==> config.mk <==
export PLATFORM = asap7
export DESIGN_NAME = dcache_responder
export DESIGN_NICKNAME = d
export VERILOG_FILES = /design/src/rtl/lc3b_types.sv /design/src/rtl/dcache_datapath.sv /design/src/rtl/dcache_responder.sv
export SDC_FILE = /design/constraint.sdc
export NUM_CORES = 1
export LEC_CHECK = 0
export ABC_AREA = 1
export BUFFER_PORTS_ARGS = -buffer_cell BUFx2_ASAP7_75t_R
export CAP_MARGIN = 20
export CORE_MARGIN = 1
export CORE_UTILIZATION = 56
export CORNER = TC
export DETAILED_ROUTE_END_ITERATION = 12
export HOLD_SLACK_MARGIN = 10.0
export PLACE_DENSITY = 0.78
export SLEW_MARGIN = 30
export SYNTH_ARGS = -nofsm -noshare
export SYNTH_HDL_FRONTEND = slang
export SYNTH_HIERARCHICAL = 1
export SYNTH_MINIMUM_KEEP_SIZE = 0
export SYNTH_SLANG_ARGS = --single-unit
==> constraint.sdc <==
# times in ps, capacitances in fF
create_clock -name clk -period 570 [get_ports clk]
set_input_delay 28.5 -clock clk [delete_from_list [all_inputs] [get_ports clk]]
set_output_delay 28.5 -clock clk [all_outputs]
set_load 0.5 [all_outputs]
==> src/rtl/lc3b_types.sv <==
// Shared types and helpers for the LC-3b data cache: line type, controller states,
// and word select / byte merge functions used by the cache datapath.
package lc3b_types;

    typedef logic [127:0] lc3b_line;
    typedef logic [15:0]  lc3b_word;

    typedef enum logic [1:0] {
        IDLE  = 2'd0,
        FETCH = 2'd1,
        WRITE = 2'd2
    } lc3b_dcache_state_t;

    localparam int DCACHE_OFFSET_BITS = 4;

    function automatic lc3b_word line_word(input lc3b_line line, input logic [2:0] word);
        return line[{word, 4'h0} +: 16];
    endfunction

    // mask[0] enables the low (even) byte of the word, mask[1] the high byte
    function automatic lc3b_line line_merge(input lc3b_line line, input logic [2:0] word,
                                            input lc3b_word data, input logic [1:0] mask);
        lc3b_line merged;
        merged = line;
        if (mask[0]) merged[{word, 4'h0} +: 8] = data[7:0];
        if (mask[1]) merged[{word, 4'h8} +: 8] = data[15:8];
        return merged;
    endfunction

endpackage

==> src/rtl/dcache_datapath.sv <==
// Direct-mapped cache storage: data/tag/valid arrays, tag compare, word select,
// byte merge for stores and the registered merged line sent to memory.
module dcache_datapath
    import lc3b_types::*;
#(
    parameter int NUM_SETS = 8
) (
    input  logic        clk,
    input  logic        rst_n,
    input  logic [15:0] address,
    input  logic [15:0] wdata,
    input  logic [1:0]  wmask,
    input  logic        write_en,
    input  logic        fill_en,
    input  logic [15:0] fill_address,
    input  lc3b_line    fill_data,
    output logic        hit,
    output logic [15:0] rdata,
    output lc3b_line    wline
);

    localparam int INDEX_BITS = $clog2(NUM_SETS);
    localparam int TAG_BITS   = 16 - DCACHE_OFFSET_BITS - INDEX_BITS;

    lc3b_line                data_r [NUM_SETS];
    logic [TAG_BITS-1:0]     tag_r  [NUM_SETS];
    logic [NUM_SETS-1:0]     valid_r;
    lc3b_line                wline_r;

    logic [INDEX_BITS-1:0]   index_s;
    logic [INDEX_BITS-1:0]   fill_index_s;
    logic [TAG_BITS-1:0]     tag_s;
    logic [TAG_BITS-1:0]     fill_tag_s;
    logic [2:0]              word_s;
    lc3b_line                line_s;
    lc3b_line                merged_s;
    logic                    unused_s;

    assign index_s      = address[DCACHE_OFFSET_BITS +: INDEX_BITS];
    assign tag_s        = address[15 -: TAG_BITS];
    assign word_s       = address[3:1];
    assign fill_index_s = fill_address[DCACHE_OFFSET_BITS +: INDEX_BITS];
    assign fill_tag_s   = fill_address[15 -: TAG_BITS];
    // byte lanes come from wmask and fills are line aligned, so these bits carry nothing
    assign unused_s     = ^{address[0], fill_address[3:0]};

    assign line_s   = data_r[index_s];
    assign merged_s = line_merge(line_s, word_s, wdata, wmask);
    assign hit      = valid_r[index_s] && (tag_r[index_s] == tag_s);
    assign rdata    = line_word(line_s, word_s);
    assign wline    = wline_r;

    // Valid bits: cleared by reset, set when a fetched line is installed
    always_ff @(posedge clk or negedge rst_n) begin
        if (!rst_n) begin
            valid_r <= '0;
        end else if (fill_en) begin
            valid_r[fill_index_s] <= 1'b1;
        end else begin
            valid_r <= valid_r;
        end
    end

    // Data and tag storage: line install on fill, byte merge on store hit
    always_ff @(posedge clk) begin
        if (fill_en) begin
            data_r[fill_index_s] <= fill_data;
            tag_r[fill_index_s]  <= fill_tag_s;
        end else if (write_en) begin
            data_r[index_s] <= merged_s;
        end
    end

    // Merged line captured for the write-through transfer
    always_ff @(posedge clk or negedge rst_n) begin
        if (!rst_n) begin
            wline_r <= '0;
        end else if (write_en) begin
            wline_r <= merged_s;
        end else begin
            wline_r <= wline_r;
        end
    end

endmodule

==> src/rtl/dcache_responder.sv <==
// Direct-mapped write-through, write-allocate data cache controller for the MEM stage.
// Optional DCACHE_PERF_EN adds saturating hit_count/miss_count outputs.
module dcache_responder
    import lc3b_types::*;
#(
    parameter int NUM_SETS   = 8,
    parameter int LINE_BYTES = 16
) (
    input  logic          clk,
    input  logic          rst_n,
    input  logic [15:0]   mem_address,
    input  logic          mem_read,
    input  logic          mem_write,
    input  logic [15:0]   mem_wdata,
    input  logic [1:0]    mem_wmask,
    output logic [15:0]   mem_rdata,
    output logic          mem_resp,
    output logic [15:0]   pmem_address,
    output logic          pmem_read,
    output logic          pmem_write,
    output logic [127:0]  pmem_wdata,
    input  logic [127:0]  pmem_rdata,
    input  logic          pmem_resp
`ifdef DCACHE_PERF_EN
    ,
    output logic [15:0]   hit_count,
    output logic [15:0]   miss_count
`endif
);

    localparam int OFFSET_BITS = $clog2(LINE_BYTES);

    lc3b_dcache_state_t state_r, next_s;
    logic        pmem_read_r;
    logic        pmem_write_r;
    logic [15:0] line_addr_r;

    logic        hit_s;
    logic [15:0] rdata_s;
    logic        mem_resp_s;
    logic        rd_resp_s;
    logic        fill_en_s;
    logic        write_en_s;
    logic        load_addr_s;

    dcache_datapath #(.NUM_SETS(NUM_SETS)) u_datapath (
        .clk          (clk),
        .rst_n        (rst_n),
        .address      (mem_address),
        .wdata        (mem_wdata),
        .wmask        (mem_wmask),
        .write_en     (write_en_s),
        .fill_en      (fill_en_s),
        .fill_address (line_addr_r),
        .fill_data    (pmem_rdata),
        .hit          (hit_s),
        .rdata        (rdata_s),
        .wline        (pmem_wdata)
    );

    // Next-state and control decode; a write that completes in WRITE is never re-issued from it
    always_comb begin
        next_s      = state_r;
        mem_resp_s  = 1'b0;
        rd_resp_s   = 1'b0;
        fill_en_s   = 1'b0;
        write_en_s  = 1'b0;
        load_addr_s = 1'b0;
        case (state_r)
            IDLE: begin
                if (mem_write) begin
                    load_addr_s = 1'b1;
                    if (hit_s) begin
                        write_en_s = 1'b1;
                        next_s     = WRITE;
                    end else begin
                        next_s     = FETCH;
                    end
                end else if (mem_read) begin
                    if (hit_s) begin
                        mem_resp_s = 1'b1;
                        rd_resp_s  = 1'b1;
                    end else begin
                        load_addr_s = 1'b1;
                        next_s      = FETCH;
                    end
                end else begin
                    next_s = IDLE;
                end
            end
            FETCH: begin
                if (pmem_resp) begin
                    fill_en_s = 1'b1;
                    next_s    = IDLE;
                end else begin
                    next_s    = FETCH;
                end
            end
            WRITE: begin
                if (pmem_resp) begin
                    mem_resp_s = mem_write;
                    next_s     = IDLE;
                end else begin
                    next_s     = WRITE;
                end
            end
            default: begin
                next_s = IDLE;
            end
        endcase
    end

    // State, memory strobes and the latched line address of the outstanding transfer
    always_ff @(posedge clk or negedge rst_n) begin
        if (!rst_n) begin
            state_r      <= IDLE;
            pmem_read_r  <= 1'b0;
            pmem_write_r <= 1'b0;
            line_addr_r  <= 16'h0000;
        end else begin
            state_r      <= next_s;
            pmem_read_r  <= (next_s == FETCH);
            pmem_write_r <= (next_s == WRITE);
            if (load_addr_s) begin
                line_addr_r <= {mem_address[15:OFFSET_BITS], {OFFSET_BITS{1'b0}}};
            end else begin
                line_addr_r <= line_addr_r;
            end
        end
    end

    // Read data is forced to zero outside a read-hit response
    always_comb begin
        mem_resp  = mem_resp_s;
        mem_rdata = rd_resp_s ? rdata_s : 16'h0000;
    end

    assign pmem_read    = pmem_read_r;
    assign pmem_write   = pmem_write_r;
    assign pmem_address = line_addr_r;

`ifdef DCACHE_PERF_EN
    logic [15:0] hit_count_r;
    logic [15:0] miss_count_r;
    logic        after_fetch_r;
    logic        hit_event_s;

    // The access replayed right after a fill was already counted as a miss
    assign hit_event_s = (state_r == IDLE) && hit_s && (mem_read || mem_write) && !after_fetch_r;

    // Saturating performance counters
    always_ff @(posedge clk or negedge rst_n) begin
        if (!rst_n) begin
            hit_count_r   <= 16'h0000;
            miss_count_r  <= 16'h0000;
            after_fetch_r <= 1'b0;
        end else begin
            after_fetch_r <= fill_en_s;
            if (hit_event_s && (hit_count_r != 16'hFFFF)) begin
                hit_count_r <= hit_count_r + 16'h0001;
            end else begin
                hit_count_r <= hit_count_r;
            end
            if ((state_r == IDLE) && (next_s == FETCH) && (miss_count_r != 16'hFFFF)) begin
                miss_count_r <= miss_count_r + 16'h0001;
            end else begin
                miss_count_r <= miss_count_r;
            end
        end
    end

    assign hit_count  = hit_count_r;
    assign miss_count = miss_count_r;
`endif

endmodule
==> asap7_excerpts/config.mk <==
# Some lines of asap7/config.mk
# A value set with ?= is a default, which the design's own settings replace.
export DONT_USE_CELLS          = *x1p*_ASAP7* *xp*_ASAP7*
export DONT_USE_CELLS          += SDF* ICG*
export IO_PLACER_H             ?= M4
export IO_PLACER_V             ?= M5
export MIN_ROUTING_LAYER       ?= M2
export MIN_CLK_ROUTING_LAYER   ?= M4
export MAX_ROUTING_LAYER       ?= M7
==> asap7_excerpts/tech.lef <==
# Some lines of asap7/lef/asap7_tech_1x_201209.lef
LAYER M1
  TYPE ROUTING ;
  DIRECTION VERTICAL ;
  PITCH 0.036 ;
  WIDTH 0.018 ;
END M1
LAYER M2
  TYPE ROUTING ;
  DIRECTION HORIZONTAL ;
  WIDTH 0.018 ;
  PITCH 0.045 0.036 ;
END M2
LAYER M3
  TYPE ROUTING ;
  DIRECTION VERTICAL ;
  PITCH 0.036 ;
  WIDTH 0.018 ;
END M3
LAYER M4
  TYPE ROUTING ;
  DIRECTION HORIZONTAL ;
  PITCH 0.048 ;
  WIDTH 0.024 ;
END M4
LAYER M5
  TYPE ROUTING ;
  DIRECTION VERTICAL ;
  PITCH 0.048 ;
  WIDTH 0.024 ;
END M5
LAYER M6
  TYPE ROUTING ;
  DIRECTION HORIZONTAL ;
  PITCH 0.064 ;
  WIDTH 0.032 ;
END M6
LAYER M7
  TYPE ROUTING ;
  DIRECTION VERTICAL ;
  PITCH 0.064 ;
  WIDTH 0.032 ;
  TYPE ROUTING ;
  DIRECTION VERTICAL ;
END M7
# Some lines of asap7/lef/asap7sc7p5t_28_R_1x_220121a.lef
SITE asap7sc7p5t
  CLASS CORE ;
  SIZE 0.054 BY 0.270 ;
END asap7sc7p5t
==> asap7_excerpts/setRC.tcl <==
# Some lines of asap7/setRC.tcl
# Resistance in kohm and capacitance in fF, per um of wire. Final timing uses extracted values instead.
set_layer_rc -layer M2 -resistance 4.62311E-02 -capacitance 1.84542E-01
set_layer_rc -layer M3 -resistance 3.63251E-02 -capacitance 1.53955E-01
set_layer_rc -layer M4 -resistance 2.03083E-02 -capacitance 1.89434E-01
set_layer_rc -layer M5 -resistance 1.93005E-02 -capacitance 1.71593E-01
set_layer_rc -layer M6 -resistance 1.18619E-02 -capacitance 1.76146E-01
set_layer_rc -layer M7 -resistance 1.25311E-02 -capacitance 1.47030E-01
set_wire_rc -signal -resistance 3.23151E-02 -capacitance 1.73323E-01
set_wire_rc -clock -resistance 5.13971E-02 -capacitance 1.44549E-01
==> asap7_excerpts/cells.lib <==
/* Parts of the Liberty data used for synthesis and timing (excerpt, values as in the source).
   Cells: for some kinds of gate, the type with the most instances after synthesis of the first run.
   Some cells of the worst setup path after layout of the first run are included. Some of that
   path's arcs have their delay table, in full. Units and nominal conditions, the same in each file,
   are given once. Everything else is left out. */
/* asap7/lib/NLDM/asap7sc7p5t_AO_RVT_TT_nldm_211120.lib.gz */
library (asap7sc7p5t_AO_RVT_TT_nldm_211120) {
  delay_model : table_lookup;
  capacitive_load_unit (1,ff);
  leakage_power_unit : "1pW";
  time_unit : "1ps";
  voltage_unit : "1V";
  nom_temperature : 25;
  nom_voltage : 0.7;
  operating_conditions (PVT_0P7V_25C) {
    process : 1;
    temperature : 25;
    voltage : 0.7;
  }
  lu_table_template (delay_template_7x7_x1) {
    variable_1 : input_net_transition;
    variable_2 : total_output_net_capacitance;
  }
  cell (AOI21x1_ASAP7_75t_R) {
    area : 0.11664;
    leakage_power () {
      value : 126.959;
    }
    pin (Y) {
      direction : output;
      function : "(!A1 * !B) + (!A2 * !B)";
      timing () {
        related_pin : "A1";
        timing_sense : negative_unate;
        timing_type : combinational;
        cell_fall (delay_template_7x7_x1) {
          index_1 ("5, 10, 20, 40, 80, 160, 320");
          index_2 ("0.36, 0.72, 1.44, 2.88, 5.76, 11.52, 23.04");
          values ( \
            "6.9247, 8.00895, 10.1289, 14.2799, 22.5099, 38.838, 71.5147", \
            "8.50124, 9.59464, 11.6793, 15.8575, 24.0835, 40.409, 73.1227", \
            "10.8871, 12.3065, 14.8763, 19.2206, 27.3657, 43.7184, 76.4218", \
            "13.9507, 15.9235, 19.3821, 25.0564, 34.2292, 50.5157, 82.9706", \
            "17.9599, 20.5863, 25.2465, 32.6864, 45.0458, 64.0724, 96.4819", \
            "23.1879, 26.6457, 32.806, 42.8356, 59.5936, 84.6131, 123.871", \
            "29.6373, 34.2868, 42.3219, 55.9951, 78.002, 112.476, 164.129" \
          );
        }
      }
    }
    pin (A1) {
      direction : input;
      capacitance : 1.11252;
    }
    pin (A2) {
      direction : input;
      capacitance : 0.963289;
    }
    pin (B) {
      direction : input;
      capacitance : 1.13437;
    }
  }
}
/* asap7/lib/NLDM/asap7sc7p5t_INVBUF_RVT_TT_nldm_220122.lib.gz */
library (asap7sc7p5t_INVBUF_RVT_TT_nldm_211120) {
  cell (INVx1_ASAP7_75t_R) {
    area : 0.04374;
    leakage_power () {
      value : 51.1588;
    }
    pin (Y) {
      direction : output;
      function : "!A";
    }
    pin (A) {
      direction : input;
      capacitance : 0.619928;
    }
  }
}
/* asap7/lib/NLDM/asap7sc7p5t_OA_RVT_TT_nldm_211120.lib.gz */
library (asap7sc7p5t_OA_RVT_TT_nldm_211120) {
  lu_table_template (delay_template_7x7_x1) {
    variable_1 : input_net_transition;
    variable_2 : total_output_net_capacitance;
  }
  cell (OAI21x1_ASAP7_75t_R) {
    area : 0.11664;
    pin (Y) {
      direction : output;
      function : "(!A1 * !A2) + (!B)";
      timing () {
        related_pin : "A2";
        timing_sense : negative_unate;
        timing_type : combinational;
        cell_fall (delay_template_7x7_x1) {
          index_1 ("5, 10, 20, 40, 80, 160, 320");
          index_2 ("0.72, 1.44, 2.88, 5.76, 11.52, 23.04, 46.08");
          values ( \
            "7.93771, 10.0274, 14.1564, 22.3488, 38.6922, 71.3622, 136.674", \
            "9.15038, 11.2579, 15.4091, 23.6117, 39.9646, 72.624, 137.934", \
            "11.1191, 13.4981, 17.8524, 26.0543, 42.4635, 75.1129, 140.378", \
            "14.0621, 16.9359, 21.9755, 30.9006, 47.2554, 79.7916, 145.194", \
            "17.9028, 21.7487, 28.0838, 38.6772, 56.7831, 89.4328, 155.082", \
            "22.6691, 27.8013, 36.4449, 50.1675, 72.1214, 108.749, 174.267", \
            "28.2211, 35.3071, 47.0391, 65.5644, 94.2023, 138.655, 212.516" \
          );
        }
      }
    }
    pin (A1) {
      direction : input;
      capacitance : 1.1124;
    }
    pin (A2) {
      direction : input;
      capacitance : 0.952497;
    }
    pin (B) {
      direction : input;
      capacitance : 1.25069;
    }
  }
}
/* asap7/lib/NLDM/asap7sc7p5t_SEQ_RVT_TT_nldm_220123.lib */
library (asap7sc7p5t_SEQ_RVT_TT_nldm_220123) {
  cell (DFFHQNx1_ASAP7_75t_R) {
    area : 0.2916;
    leakage_power () {
      value : 229.737;
    }
    pin (QN) {
      direction : output;
      function : "IQN";
    }
    pin (CLK) {
      direction : input;
      capacitance : 0.474736;
    }
    pin (D) {
      direction : input;
      capacitance : 0.558822;
    }
    ff (IQN,IQNN) {
      clocked_on : "CLK";
      next_state : "!D";
    }
  }
}
/* asap7/lib/NLDM/asap7sc7p5t_SIMPLE_RVT_TT_nldm_211120.lib.gz */
library (asap7sc7p5t_SIMPLE_RVT_TT_nldm_211120) {
  lu_table_template (delay_template_7x7_x1) {
    variable_1 : input_net_transition;
    variable_2 : total_output_net_capacitance;
  }
  cell (NOR2x1_ASAP7_75t_R) {
    area : 0.08748;
    leakage_power () {
      value : 82.0628;
    }
    pin (Y) {
      direction : output;
      function : "(!A * !B)";
    }
    pin (A) {
      direction : input;
      capacitance : 1.00136;
    }
    pin (B) {
      direction : input;
      capacitance : 1.01718;
    }
  }
  cell (NOR3x1_ASAP7_75t_R) {
    area : 0.16038;
    pin (Y) {
      direction : output;
      function : "(!A * !B * !C)";
      timing () {
        related_pin : "B";
        timing_sense : negative_unate;
        timing_type : combinational;
        cell_rise (delay_template_7x7_x1) {
          index_1 ("5, 10, 20, 40, 80, 160, 320");
          index_2 ("0.72, 1.44, 2.88, 5.76, 11.52, 23.04, 46.08");
          values ( \
            "11.2875, 14.1838, 19.8999, 31.2576, 53.916, 99.1976, 189.762", \
            "12.7864, 15.692, 21.4323, 32.8065, 55.4694, 100.753, 191.328", \
            "15.1788, 18.3247, 24.1091, 35.5244, 58.1951, 103.515, 194.078", \
            "18.3293, 22.1281, 28.8839, 40.5982, 63.3694, 108.602, 199.32", \
            "22.2598, 27.163, 35.6285, 49.553, 73.7413, 118.898, 209.783", \
            "26.1314, 32.9944, 44.3119, 62.0796, 91.0274, 139.743, 230.432", \
            "29.1191, 38.4507, 53.9972, 78.1435, 115.479, 173.713, 270.983" \
          );
        }
      }
    }
    pin (A) {
      direction : input;
      capacitance : 1.31584;
    }
    pin (B) {
      direction : input;
      capacitance : 1.27821;
    }
    pin (C) {
      direction : input;
      capacitance : 1.2352;
    }
  }
}
### Use of the excerpt's cells after synthesis of the first run

Cells by type:

| library cell | number | area of all instances (sq um) |
|---|---|---|
| AOI21x1 | 1,566 | 182.658 |
| NOR2x1 | 1,560 | 136.469 |
| INVx1 | 1,242 | 54.325 |
| DFFHQNx1 | 1,096 | 319.594 |
| OAI21x1 | 660 | 76.982 |
| NOR3x1 | 23 | 3.689 |
| types not in the excerpt (27) | 1,881 | 214.924 |
| all cells | 8,028 | 988.641 |

### Cell delays on the worst setup path of the routed design of the first run

Extracted parasitics: loads include the wires, and delays are computed at the effective capacitance, not at the whole load.

| start of the path | value |
|---|---|
| path kind | input to output |
| arrival at the input port | 28.5 ps |

Arc by arc:

| library cell | pins | edges | input wire delay (ps) | slew at the input (ps) | fanout | output load (fF) | cell delay (ps) |
|---|---|---|---|---|---|---|---|
| BUFx2 | A -> Y | fall -> fall | 0.0 | 0.1 | 1 | 1.07 | 16.0 |
| BUFx8 | A -> Y | fall -> fall | 0.1 | 8.3 | 16 | 27.48 | 34.9 |
| BUFx10 | A -> Y | fall -> fall | 3.9 | 37.2 | 68 | 78.27 | 41.8 |
| BUFx10 | A -> Y | fall -> fall | 64.8 | 205.6 | 90 | 95.77 | 85.0 |
| NAND2x1 | A -> Y | fall -> rise | 38.3 | 144.8 | 1 | 0.70 | 38.1 |
| AO21x1 | A2 -> Y | rise -> rise | 0.1 | 37.6 | 1 | 1.61 | 28.8 |
| AOI21x1 | A1 -> Y | rise -> fall | 0.3 | 22.0 | 1 | 1.08 | 14.0 |
| NOR2x1 | A -> Y | fall -> rise | 0.1 | 38.4 | 2 | 4.34 | 32.4 |
| OAI21x1 | A2 -> Y | rise -> fall | 1.4 | 46.8 | 1 | 2.74 | 22.3 |
| NOR3x1 | B -> Y | fall -> rise | 0.6 | 36.5 | 1 | 1.15 | 19.9 |
| NOR2x1 | A -> Y | rise -> fall | 0.1 | 21.5 | 1 | 0.61 | 13.5 |
| AND3x1 | B -> Y | fall -> fall | 0.0 | 12.5 | 1 | 4.46 | 29.1 |
| BUFx2 | A -> Y | fall -> fall | 1.9 | 36.8 | 1 | 0.74 | 27.7 |

| end of the path | value |
|---|---|
| arrival | 543.9 ps |
| required time | 541.5 ps |
| slack | -2.4 ps |

==> results of run 1 <==
==> cells in the mapped netlist (17+ instances only) <==
cell type	instances
AND2x2	141
BUFx2	431
AOI21x1	1566
AO21x1	241
OA21x2	481
NOR2x1	1560
BUFx4	17
DFFHQNx1	1096
OAI21x1	660
OR3x1	22
INVx1	1242
NAND2x1	170
DFFASRHQNx1	150
NOR3x1	23
BUFx3	115
==> flip-flops by register name (all words and copies together), names as in the netlist <==
signal and flops:
u_datapath/tag_r 72, u_datapath/wline 128, u_datapath/valid_r 8, pmem_address 12
pmem_write 1, pmem_read 1, u_datapath/data_r 1024
==> metrics by stage <==
stage | power [mW] | hold slack [ps]
2_1_floorplan | 9.75 | 7.34
3_3_place_gp | 10.3 | 41.9
3_5_place_dp | 10.4 | 41.9
4_1_cts | 12.4 | 10.0
5_1_grt | 12.8 | 12.2
6_report | 12.4 | 19.8
==> per-layer routing <==
metal / GRT usage (%) / vias up / wire length, um
M1: - / 26600 / -
M7: 0 / - / 0
M5: 2.43 / 2 / 578
M2: 34.2 / 38800 / 8500
M6: 0 / 0 / 3
M4: 2.87 / 420 / 2820
M3: 30.9 / 4467 / 12000
==> where the power goes <==
group          leakage (nW)  internal, mW  total (mW)  switching [mW]
Sequential              281          4.92        5.33           0.414
Combinational           549          2.03        5.12            3.09
Clock                  43.5         0.984        1.95           0.961
==> cell families after synthesis <==
family / after synthesis / synth area share, %
flops: 1246 / 38.1
simple gates: 1984 / 18.1
other cells: 3 / 0.0133
buf+inv: 1846 / 10.4
compound gates: 2949 / 33.4
==> critical path: stages <==
cell and delay [ps]:
BUFx2 16, BUFx8 35, BUFx10 42, BUFx10 85
NAND2x1 38, AO21x1 29, AOI21x1 14, NOR2x1 32
OAI21x1 22, NOR3x1 20, NOR2x1 14, AND3x1 29
BUFx2 28
==> layout make-up <==
cell class                      count  area, um^2  area share (%)
Sequential cell                  1246         376            34.5
Timing Repair Buffer             1109         104            9.54
Tie cell                          154        6.74           0.616
Clock buffer                      102        26.3            2.40
Tap cell                          388        11.3            1.04
Clock inverter                     23        3.00           0.275
Multi-Input combinational cell   4933         509            46.6
Inverter                         1252        55.3            5.06
==> worst min-delay path by stage <==
stage                              start                  endpoint  slack, ps  depth (start not counted)
final                      mem_wdata[12]      u_datapath/wline[12]         20                          5
after global routing        mem_wdata[6]      u_datapath/wline[86]         12                          5
after CTS                 pmem_rdata[22]  u_datapath/data_r[4][22]         10                          6
after detailed placement           rst_n       u_datapath/wline[0]         42                          1
after global placement             rst_n      u_datapath/wline[46]         42                          1
after floorplan                    rst_n          pmem_address[10]          7                          0
==> repair_timing <==
item,in CTS,in global routing
hold endpoints to repair,1283,0
gates resized for setup,0,7
setup endpoints to repair,0,129
hold buffers,408,0
==> metrics.md, run 1 <==
| Metric | Value |
|---|---|
| DRC | `0` |
| Setup TNS | `-2.39 ps` |
| Clock Skew | `11.3 ps` |
| Core Area | `1760 um^2` |
| Failing checks | `setup timing` |
| Sequential fraction of the synthesis area | `38.1%` |
| Critical Path End | `mem_rdata[2]` |
| Final worst setup slack | `-2.39 ps` |
| Crit Path Max Fanout | `90` |
| Clk buf depth | `3` |
| Minimum clock period | `572 ps` |
| Startpoint types | `input pin` |
| Fill cells | `8805` |
| Period utilization | `100%` |
| Reg2reg end | `u_datapath/data_r[5][92]` |
| Die area | `1940 um^2` |
| Max-Slew Margin vs Limit | `3.76%` |
| CTS buffer count | `69` |
| Wirelength, routed | `23.9 mm` |
| DIE HEIGHT | `44.0 um` |
| Fin area | `1090 um^2` |
| Commonest non-fill, non-tap cells in the layout | `1566 x AOI21x1, 1560 x NOR2x1, 1242 x INVx1` |
| Final setup viols | `1` |
| Reg2reg setup slack | `11 ps` |
| Synth Register Bits | `1246` |
| Cell row count | `155` |
| Max-cap violation count | `0` |
| Vias | `70300` |
| Area growth, synth to finish | `10.5%` |
| Unique masters post-synth | `33` |
| Placed Area | `1030 um^2` |
| Setup WS pre-CTS | `-17.4 ps` |
| Unrepaired setup endpoints after global routing | `false` |
| Hpwl dp | `16.3 mm` |
| Final net count | `8932` |
| Pre-antenna DRT Iters | `5` |
| First-pass GRT wire length | `35.6 mm` |
| Syn Area/Cell | `0.123 um^2` |
| Slew Limit Fails | `0` |
| Synth area leaders | `DFFHQNx1 32%, AOI21x1 18%, NOR2x1 14%, OAI21x1 7.8%, DFFASRHQNx1 5.8%` |
| Setup CP Type | `input pin to output pin` |
| Antenna cells | `0` |
| Post-Synthesis Cells | `8028` |
| Fmax | `1750 MHz` |
| CP Capture Type | `output pin` |
| Ports | `330` |
| Vias/cell | `7.64` |
| Top-area cell type share of the netlist area | `32.3%` |
| Synth Flop Type | `DFFHQNx1` |
| Fraction of layout cells with a size suffix above 1 | `21.7%` |
| Req. time, crit path | `542 ps` |
| Die width | `44.0 um` |
| Placer Congestion | `0.592` |
| H-tree Lvls | `3` |
| Vias in the first global route | `62500` |
| Post-synth top area cell | `DFFHQNx1` |
| WL per Instance | `2.60 um` |
| Worst-Margin Slew | `308 ps` |
| Final ANT Viol Nets | `0` |
| Worst VDD drop | `4.10 mV` |
| Clk pin slew, worst setup/hold paths | `19 ps` |
| Setup crit start | `mem_address[5]` |
| Placed cell count | `8657` |
| FF-to-FF path depth | `21` |
| TritonCTS Sinks | `1246` |
| Congestion Overflow GR | `0` |
| Most common cell after layout, fill and taps aside | `AOI21x1` |
| Post-layout util | `62.2%` |
| TritonCTS clock tree | `done` |
| Starting Density | `56.3%` |
| Post-CTS Setup Bufs | `0` |
| Synthesized area | `989 um^2` |
| Pin count of the biggest net entering global routing | `110` |
| Synth warnings | `33` |
| Static Leak | `874 nW` |
| Overall Global Routing Usage | `14.5%` |
| Worst reg2reg path startpoint | `u_datapath/tag_r[0][8]` |
| Pwr/cell area | `11300 nW/um^2` |
| Root Driver | `BUFx8` |
| PortBufs | `324` |
| Ys async rst share | `12.0%` |
| Outcome | `finished, violations left` |
| Crit path DAT | `544 ps` |
| Cell Count, Final, Fillers Out | `9207` |
| 1st-iter DRT viols | `1130` |
| Skew-Pair Late Insertion Delay | `109 ps` |
| Hold Vio Cnt, Final | `0` |
| HP Class | `input pin to flop` |
Note: power is estimated with default switching activity, not from simulation.
==> run 2: changes to the inputs <==
- CORE_UTILIZATION: 56 -> 50
- PLACE_DENSITY: 0.78 -> 0.73
==> run 2 against run 1 <==
The flow still finishes with violations (setup timing). Setup slack worse by 31 ps. Clock skew is 0.84 ps lower. Non-clock buffer count is 99 higher. Total power rose by 4.4%. Sequential share of layout area down 0.73 points. Critical path type unchanged. Largest power group unchanged. Highest routed layer is now M5.
==> metrics.md, run 2 (same netlist as run 1, synthesis figures left out) <==
| Metric | Value |
|---|---|
| Req. time, crit path | `542 ps (about the same)` |
| Placer Congestion | `0.583 (-1.5%)` |
| Vias/cell | `7.61 (-0.42%)` |
| HP Class | `input pin to flop` |
| Fraction of layout cells with a size suffix above 1 | `22.6% (+0.88 points)` |
| Root Driver | `BUFx16f` |
| Pre-antenna DRT Iters | `5 (unchanged)` |
| Reg2reg setup slack | `7 ps (-4 ps)` |
| Hold Vio Cnt, Final | `0 (unchanged)` |
| Max-Slew Margin vs Limit | `4.39% (+0.63 points)` |
| Max-cap violation count | `0 (unchanged)` |
| Fin area | `1120 um^2 (+2.2%)` |
| Vias in the first global route | `63400 (+1.4%)` |
| Congestion Overflow GR | `0 (unchanged)` |
| Area growth, synth to finish | `12.9%` |
| Setup CP Type | `input pin to output pin` |
| Hold depth | `5 (unchanged)` |
| Overall Global Routing Usage | `13.4% (-1.1 points)` |
| Commonest non-fill, non-tap cells in the layout | `1566 x AOI21x1, 1560 x NOR2x1, 1240 x INVx1` |
| Pwr/cell area | `11600 nW/um^2 (+2.2%)` |
| Minimum clock period | `603 ps (+30.6 ps)` |
| Worst VDD drop | `3.97 mV (-3.2%)` |
| Static Leak | `919 nW (+5.1%)` |
| PortBufs | `324 (unchanged)` |
| CTS buffer count | `70 (+1.4%)` |
| Pin count of the biggest net entering global routing | `116 (+5.5%)` |
| Die area | `2160 um^2 (+11%)` |
| Hpwl dp | `16.8 mm (+2.7%)` |
| Skew-Pair Late Insertion Delay | `97 ps (-12 ps)` |
| Crit Path Max Fanout | `112 (+24%)` |
| Vias | `71000 (+0.91%)` |
| Antenna cells | `0 (unchanged)` |
| Cell row count | `164 (+5.8%)` |
| Clk pin slew, worst setup/hold paths | `17 ps (about the same)` |
| Unrepaired setup endpoints after global routing | `true` |
| CP Capture Type | `output pin` |
| Fmax | `1660 MHz (-5.1%)` |
| Clk buf depth | `3 (unchanged)` |
| Most common cell after layout, fill and taps aside | `AOI21x1` |
| Core Area | `1970 um^2 (+12%)` |
| Slew Limit Fails | `0 (unchanged)` |
| DIE HEIGHT | `46.5 um (+5.6%)` |
| Top reg by flops | `u_datapath/data_r` |
| 1st-iter DRT viols | `1021 (-9.6%)` |
| Clock Skew | `10.5 ps (-0.842 ps)` |
| Worst hold slack | `23.1 ps (+3.33 ps)` |
| Placed Area | `1040 um^2 (+1.4%)` |
| End of the worst hold path | `u_datapath/data_r[0][121]` |
| Reg2reg end | `u_datapath/data_r[6][57]` |
| First-pass GRT wire length | `36.3 mm (+2.0%)` |
| Max FFs per register | `1024 (unchanged)` |
| Ports | `330 (unchanged)` |
| Length of routed M4 wiring | `2.60 mm (-7.7%)` |
| DRC | `0 (unchanged)` |
| Period utilization | `106% (+5.4 points)` |
| Final ANT Viol Nets | `0 (unchanged)` |
| Crit path DAT | `574 ps (+31 ps)` |
| TritonCTS Sinks | `1246 (unchanged)` |
| Worst-Margin Slew | `306 ps (-2.01 ps)` |
| WL per Instance | `2.65 um (+2.0%)` |
| DRT M2 WL | `9.37 mm (+10%)` |
| Wirelength, routed | `24.7 mm (+3.3%)` |
| Uppermost layer routed | `M5` |
| Final net count | `9032 (+1.1%)` |
| Final worst setup slack | `-33.0 ps (-30.6 ps)` |
| M3 wire length | `12.3 mm (+2.0%)` |
| Worst reg2reg path startpoint | `u_datapath/valid_r[4]` |
| H-tree Lvls | `3 (unchanged)` |
| Post-layout util | `56.8% (-5.4 points)` |
| TritonCTS clock tree | `done` |
| Final setup viols | `7 (+6)` |
| Failing checks | `setup timing` |
| Cell Count, Final, Fillers Out | `9330 (+1.3%)` |
| Starting Density | `50.3% (-6.0 points)` |
| Setup WS pre-CTS | `-43.3 ps (-25.9 ps)` |
| Placed cell count | `8826 (+2.0%)` |
| FF-to-FF path depth | `21 (unchanged)` |
| Startpoint types | `input pin` |
| Outcome | `finished, violations left` |
| Die width | `46.5 um (+5.6%)` |
| Hold_sp | `pmem_rdata[121]` |
==> run 2: cell types whose count changed in the layout (fill, tap and decap cells not counted), moves of 2 or more <==
| cell | delta |
|---|---|
| BUFx16f | -49 |
| BUFx8 | -5 |
| BUFx24 | +62 |
| AND2x2 | -12 |
| AND2x4 | +12 |
| BUFx12f | +9 |
| INVx8 | -5 |
| BUFx6f | +29 |
| BUFx2 | -73 |
| INVx1 | -2 |
| BUFx3 | +131 |
| INVx6 | -3 |
| INVx4 | -2 |
| INVx3 | +7 |
==> run 2: area by class of cell <==
class | count | area, um^2
flip-flops and latches | 1246 | 376
fillers | 9785 | 849
clock buffers | 107 | 36.4
clock inverters | 19 | 1.97
inverters | 1252 | 55.3
repair buffers | 1208 | 117
multi-input cells | 4933 | 510
well taps | 411 | 12.0
tie cells | 154 | 6.74
==> run 2: worst max-delay path: stages <==
cell and delay [ps]:
BUFx2 14, BUFx8 30, BUFx4 58, BUFx12f 52
OA21x2 58, OAI21x1 14, AOI21x1 17, NOR2x1 36
NOR2x1 25, NOR3x1 22, NOR2x1 13, AND3x1 42
BUFx2 28
==> run 2: worst max path at each step <==
stage,endpoint,start,slack (ps),depth (start not counted)
floorplan,u_datapath/data_r[2][115],mem_address[5],1,27
detailed placement,u_datapath/data_r[7][87],mem_address[4],-43,21
CTS,u_datapath/data_r[7][20],u_datapath/valid_r[7],0.3,17
global placement,u_datapath/data_r[0][87],mem_address[4],-39,20
global route,u_datapath/data_r[6][61],u_datapath/tag_r[4][1],-5,22
finish,mem_rdata[5],mem_address[5],-33,13
==> run 2: layer usage <==
| metal | global-route usage, % | vias up |
|---|---|---|
| M7 | 0 | - |
| M6 | 0 | 0 |
| M5 | 1.94 | 0 |
| M4 | 2.52 | 407 |
| M3 | 28.2 | 4069 |
| M2 | 32.5 | 39700 |
| M1 | - | 26800 |
==> run 2: stage by stage <==
stage	power (mW)	setup TNS [ps]
after floorplan	9.75	0
after global placement	10.4	-7776
after detailed placement	10.5	-9038
after CTS	12.9	0
after global routing	13.3	-157
final	12.9	-142
==> run 2: power breakdown <==
| part | internal, mW | switching [mW] |
|---|---|---|
| Combinational | 2.10 | 3.11 |
| Clock | 1.43 | 0.957 |
| Sequential | 4.92 | 0.413 |
| Total | 8.45 | 4.48 |
==> run 2: timing repair <==
action / 4_1_cts / 5_1_grt
pin swaps: 2 / 30
endpoints found under the setup margin: 152 / 443
cloned: 0 / 4
setup buffers: 3 / 15
endpoints found under the hold margin: 1126 / 0
hold buffers: 338 / 0
==> run 3: changes to the inputs <==
- PLACE_DENSITY: 0.73 -> 0.72
- SYNTH_HIERARCHICAL: 1 -> not set
- SYNTH_MINIMUM_KEEP_SIZE: 0 -> not set
==> run 3 against run 2 <==
The run still ends with setup timing unresolved. Die area up 14%. Final cell count up 7.7%. Maximum frequency up 1.3%. Combinational power up 15%. Clock power up 5%. Sequential share of layout area down 3.0 points. Wire length up 23%. Final area up 9.8%. Non-clock buffer count down 166. Worst hold slack worse by 3.2 ps. Critical path type unchanged. Largest cell class unchanged. Largest power group is now combinational cells.
==> metrics.md, run 3 <==
| Metric | Value |
|---|---|
| Outcome | `finished, violations left` |
| Worst-Margin Slew | `235 ps (-71.3 ps)` |
| Crit path buffers/inverters | `5 (unchanged)` |
| Synth Register Bits | `1246 (unchanged)` |
| Fraction of layout cells with a size suffix above 1 | `15.3% (-7.3 points)` |
| Int Power | `8.45 mW (about the same)` |
| Most common cell after layout, fill and taps aside | `INVx1` |
| Final setup viols | `10 (+3)` |
| H-tree Lvls | `3 (unchanged)` |
| Req. time, crit path | `542 ps (about the same)` |
| Ports | `330 (unchanged)` |
| Synth Flop Type | `DFFHQNx1` |
| Synth warnings | `1 (-97%)` |
| Sequential fraction of the synthesis area | `33.3% (-4.8 points)` |
| Hold Vio Cnt, Final | `0 (unchanged)` |
| TritonCTS clock tree | `done` |
| Fin area | `1230 um^2 (+9.8%)` |
| Delay-heaviest family, CP | `buffers and inverters` |
| Crit path DAT | `567 ps (-8 ps)` |
| P_sw | `5.55 mW (+24%)` |
| CP Capture Type | `output pin` |
| Final ANT Viol Nets | `0 (unchanged)` |
| Synthesized area | `1130 um^2 (+14%)` |
| Antenna cells | `0 (unchanged)` |
| Starting Density | `50.4% (+0.069 points)` |
| Reg2reg setup slack | `-0.4 ps (-7 ps)` |
| Top reg by flops | `u_datapath.data_r` |
| Period utilization | `104% (-1.3 points)` |
| Die width | `49.5 um (+6.6%)` |
| Setup CP Type | `input pin to output pin` |
| Critical path, cell by cell | `BUFx8 -> BUFx10 -> BUFx10 -> BUFx12f -> AO21x1 -> AO21x1 -> AND2x2 -> AO32x1 -> OA21x2 -> AND4x1 -> AOI211x1 -> BUFx2` |
| Most common cell in the netlist | `INVx1` |
| FF-to-FF path depth | `19 (-9.5%)` |
| Reg2reg end | `u_datapath.data_r[1][96]` |
| 1st-iter DRT viols | `1496 (+47%)` |
| Unique masters post-synth | `37 (+12%)` |
| Unrepaired setup endpoints after global routing | `true` |
| Sequential Power Share | `39.0% (-2.2 points)` |
| Pin count of the biggest net entering global routing | `112 (-3.4%)` |
| Max-cap violation count | `0 (unchanged)` |
| CTS buffer count | `73 (+4.3%)` |
| Max-Slew Margin vs Limit | `26.7% (+22 points)` |
| Commonest non-fill, non-tap cells in the layout | `1372 x INVx1, 1371 x OAI21x1, 1243 x AO21x1` |
| Wirelength, routed | `30.4 mm (+23%)` |
| Congestion Overflow GR | `0 (unchanged)` |
| Minimum clock period | `595 ps (-7.65 ps)` |
| Placed cell count | `9618 (+9.0%)` |
| WL per Instance | `3.03 um (+14%)` |
| Placed Area | `1160 um^2 (+11%)` |
| Root Driver | `BUFx16f` |
| Post-synth top area cell | `DFFHQNx1` |
| Fmax | `1680 MHz (+1.3%)` |
| Placer Congestion | `0.615 (+5.5%)` |
| Ys async rst share | `12.0% (unchanged)` |
| Worst VDD drop | `5.98 mV (+51%)` |
| Worst reg2reg path startpoint | `u_datapath.tag_r[2][8]` |
| Vias | `83100 (+17%)` |
| TritonCTS Sinks | `1246 (unchanged)` |
| Crit Path Max Fanout | `72 (-36%)` |
| Worst hold slack | `19.9 ps (-3.19 ps)` |
| Fill cells | `11000 (+12%)` |
| Final worst setup slack | `-25.3 ps (+7.65 ps)` |
| Failing checks | `setup timing` |
| Top cells by count, synth | `1373 x INVx1, 1371 x OAI21x1, 1243 x AO21x1, 1201 x NAND2x1, 1096 x DFFHQNx1` |
| Core Area | `2240 um^2 (+14%)` |
| DRC | `0 (unchanged)` |
| Vias/cell | `8.28 (+8.8%)` |
| First-pass GRT wire length | `44.3 mm (+22%)` |
| Clk pin slew, worst setup/hold paths | `17 ps (about the same)` |
| Clock Power Share | `18.0% (-0.5 points)` |
| Post-Synthesis Cells | `9082 (+13%)` |
| Area growth, synth to finish | `8.46%` |
| Startpoint types | `input pin` |
| Post-layout util | `54.6% (-2.2 points)` |
| Clk buf depth | `3 (unchanged)` |
| Synth area leaders | `DFFHQNx1 28%, NAND3x1 15%, OAI21x1 14%, AO21x1 9.6%, NAND2x1 9.3%` |
| Hpwl dp | `20.2 mm (+21%)` |
| Max FFs per register | `1024 (unchanged)` |
| Largest stage delay, worst path | `55 ps (-3 ps)` |
| Cell Count, Final, Fillers Out | `10000 (+7.7%)` |
| Static Leak | `974 nW (+6.0%)` |
| DIE HEIGHT | `49.5 um (+6.6%)` |
| Syn Area/Cell | `0.124 um^2 (+1.0%)` |
| Vias in the first global route | `74500 (+18%)` |
| Slowest CP cell | `BUFx12f` |
| Overall Global Routing Usage | `14.5% (+1.1 points)` |
| Cell row count | `175 (+6.7%)` |
| Switch share | `39.6% (+5.0 points)` |
| Final net count | `9715 (+7.6%)` |
| Instance count on the critical path | `12 (-1)` |
| Top-area cell type share of the netlist area | `28.3% (-4.0 points)` |
| Setup TNS | `-91.4 ps (+50.7 ps)` |
| Clock Skew | `11.3 ps (+0.788 ps)` |
| HP Class | `input pin to asynchronous set/reset pin` |
| Pwr/cell area | `11400 nW/um^2 (-1.5%)` |
| PortBufs | `324 (unchanged)` |
| Slew Limit Fails | `0 (unchanged)` |
| Comb pwr share | `43.0% (+2.7 points)` |
| Skew-Pair Late Insertion Delay | `102 ps (+6 ps)` |
| Die area | `2450 um^2 (+14%)` |
| Pre-antenna DRT Iters | `6 (+1)` |
[run 3: changes by cell type after synthesis, sizes merged, moves of 711 or more]
cell,previous run,this run
AO21,241,1243
OAI21,660,1371
NOR2,1569,221
AOI21,1566,118
NAND2,184,1294
NAND3,18,1053
[run 3: cell families (layout without fill, tap and decap cells)]
kind of cell,after synthesis,in the layout,synth area share (%)
compound gates,2937,2937,27.1
xor+xnor,2,2,0.0284
buf+inv,2179,2551,11.1
flops,1246,1246,33.3
other cells,2,154,0.00774
simple gates,2716,2716,28.4
[run 3: metrics by stage]
stage / power, mW / setup slack (ps)
after floorplan: 10.6 / 122
after global placement: 11.4 / -6.56
after detailed placement: 11.4 / -6.05
after CTS: 13.9 / 22.9
after global routing: 14.4 / -5.57
final: 14.0 / -25.3
[run 3: worst reg2reg max path, delay by kind of cell, from the launching register on]
kind	cells	stage delay, ps
AND/OR/NAND/NOR	11	276
buffers and inverters	6	189
flip-flops	1	59
AO/OA/AOI/OAI	2	37
[run 3: what timing repair did]
| action | 4_1_cts | 5_1_grt |
|---|---|---|
| hold endpoints to repair | 1237 | 7 |
| cloned | 0 | 0 |
| hold buffers | 281 | 1 |
| resized for setup | 0 | 4 |
| endpoints found under the setup margin | 5 | 13 |
| setup buffers | 1 | 0 |
| pin swaps | 2 | 0 |
[run 3: worst max path at each step]
stage / start / to / slack [ps]
final: mem_address[5] / mem_rdata[13] / -25
after global routing: u_datapath.tag_r[2][8] / u_datapath.data_r[5][5] / -6
after CTS: u_datapath.tag_r[6][8] / mem_rdata[12] / 23
after detailed placement: mem_address[5] / u_datapath.data_r[7][108] / -6
after global placement: mem_address[5] / u_datapath.data_r[5][9] / -7
after floorplan: mem_address[4] / u_datapath.wline[33] / 122
[run 3: routing by layer]
metal	GRT usage (%)	routed length, um	vias to the layer above
M7	0	0	-
M4	4.21	4270	583
M1	-	-	30200
M3	29.9	14900	6239
M6	0	28	0
M5	2.63	882	16
M2	33.9	10400	46100
[run 3: layout make-up]
type                       count  area, um^2  share of cell area (%)
tie                          154        6.74                   0.550
inverter                    1376        60.8                    4.97
clock inverter                19        2.35                   0.192
tap                          438        12.8                    1.04
sequential                  1246         376                    30.7
multi-input combinational   5655         628                    51.2
timing repair buffer        1042        99.9                    8.16
clock buffer                 114        38.5                    3.14
[run 3: power groups by stage]
stage | clock [mW] | sequential, mW | combinational, mW
4_1_cts | 2.51 | 5.46 | 5.97
3_3_place_gp | 0 | 5.53 | 5.82
6_report | 2.52 | 5.46 | 6.01
3_5_place_dp | 0 | 5.55 | 5.90
2_1_floorplan | 0 | 5.46 | 5.11
5_1_grt | 2.59 | 5.52 | 6.25
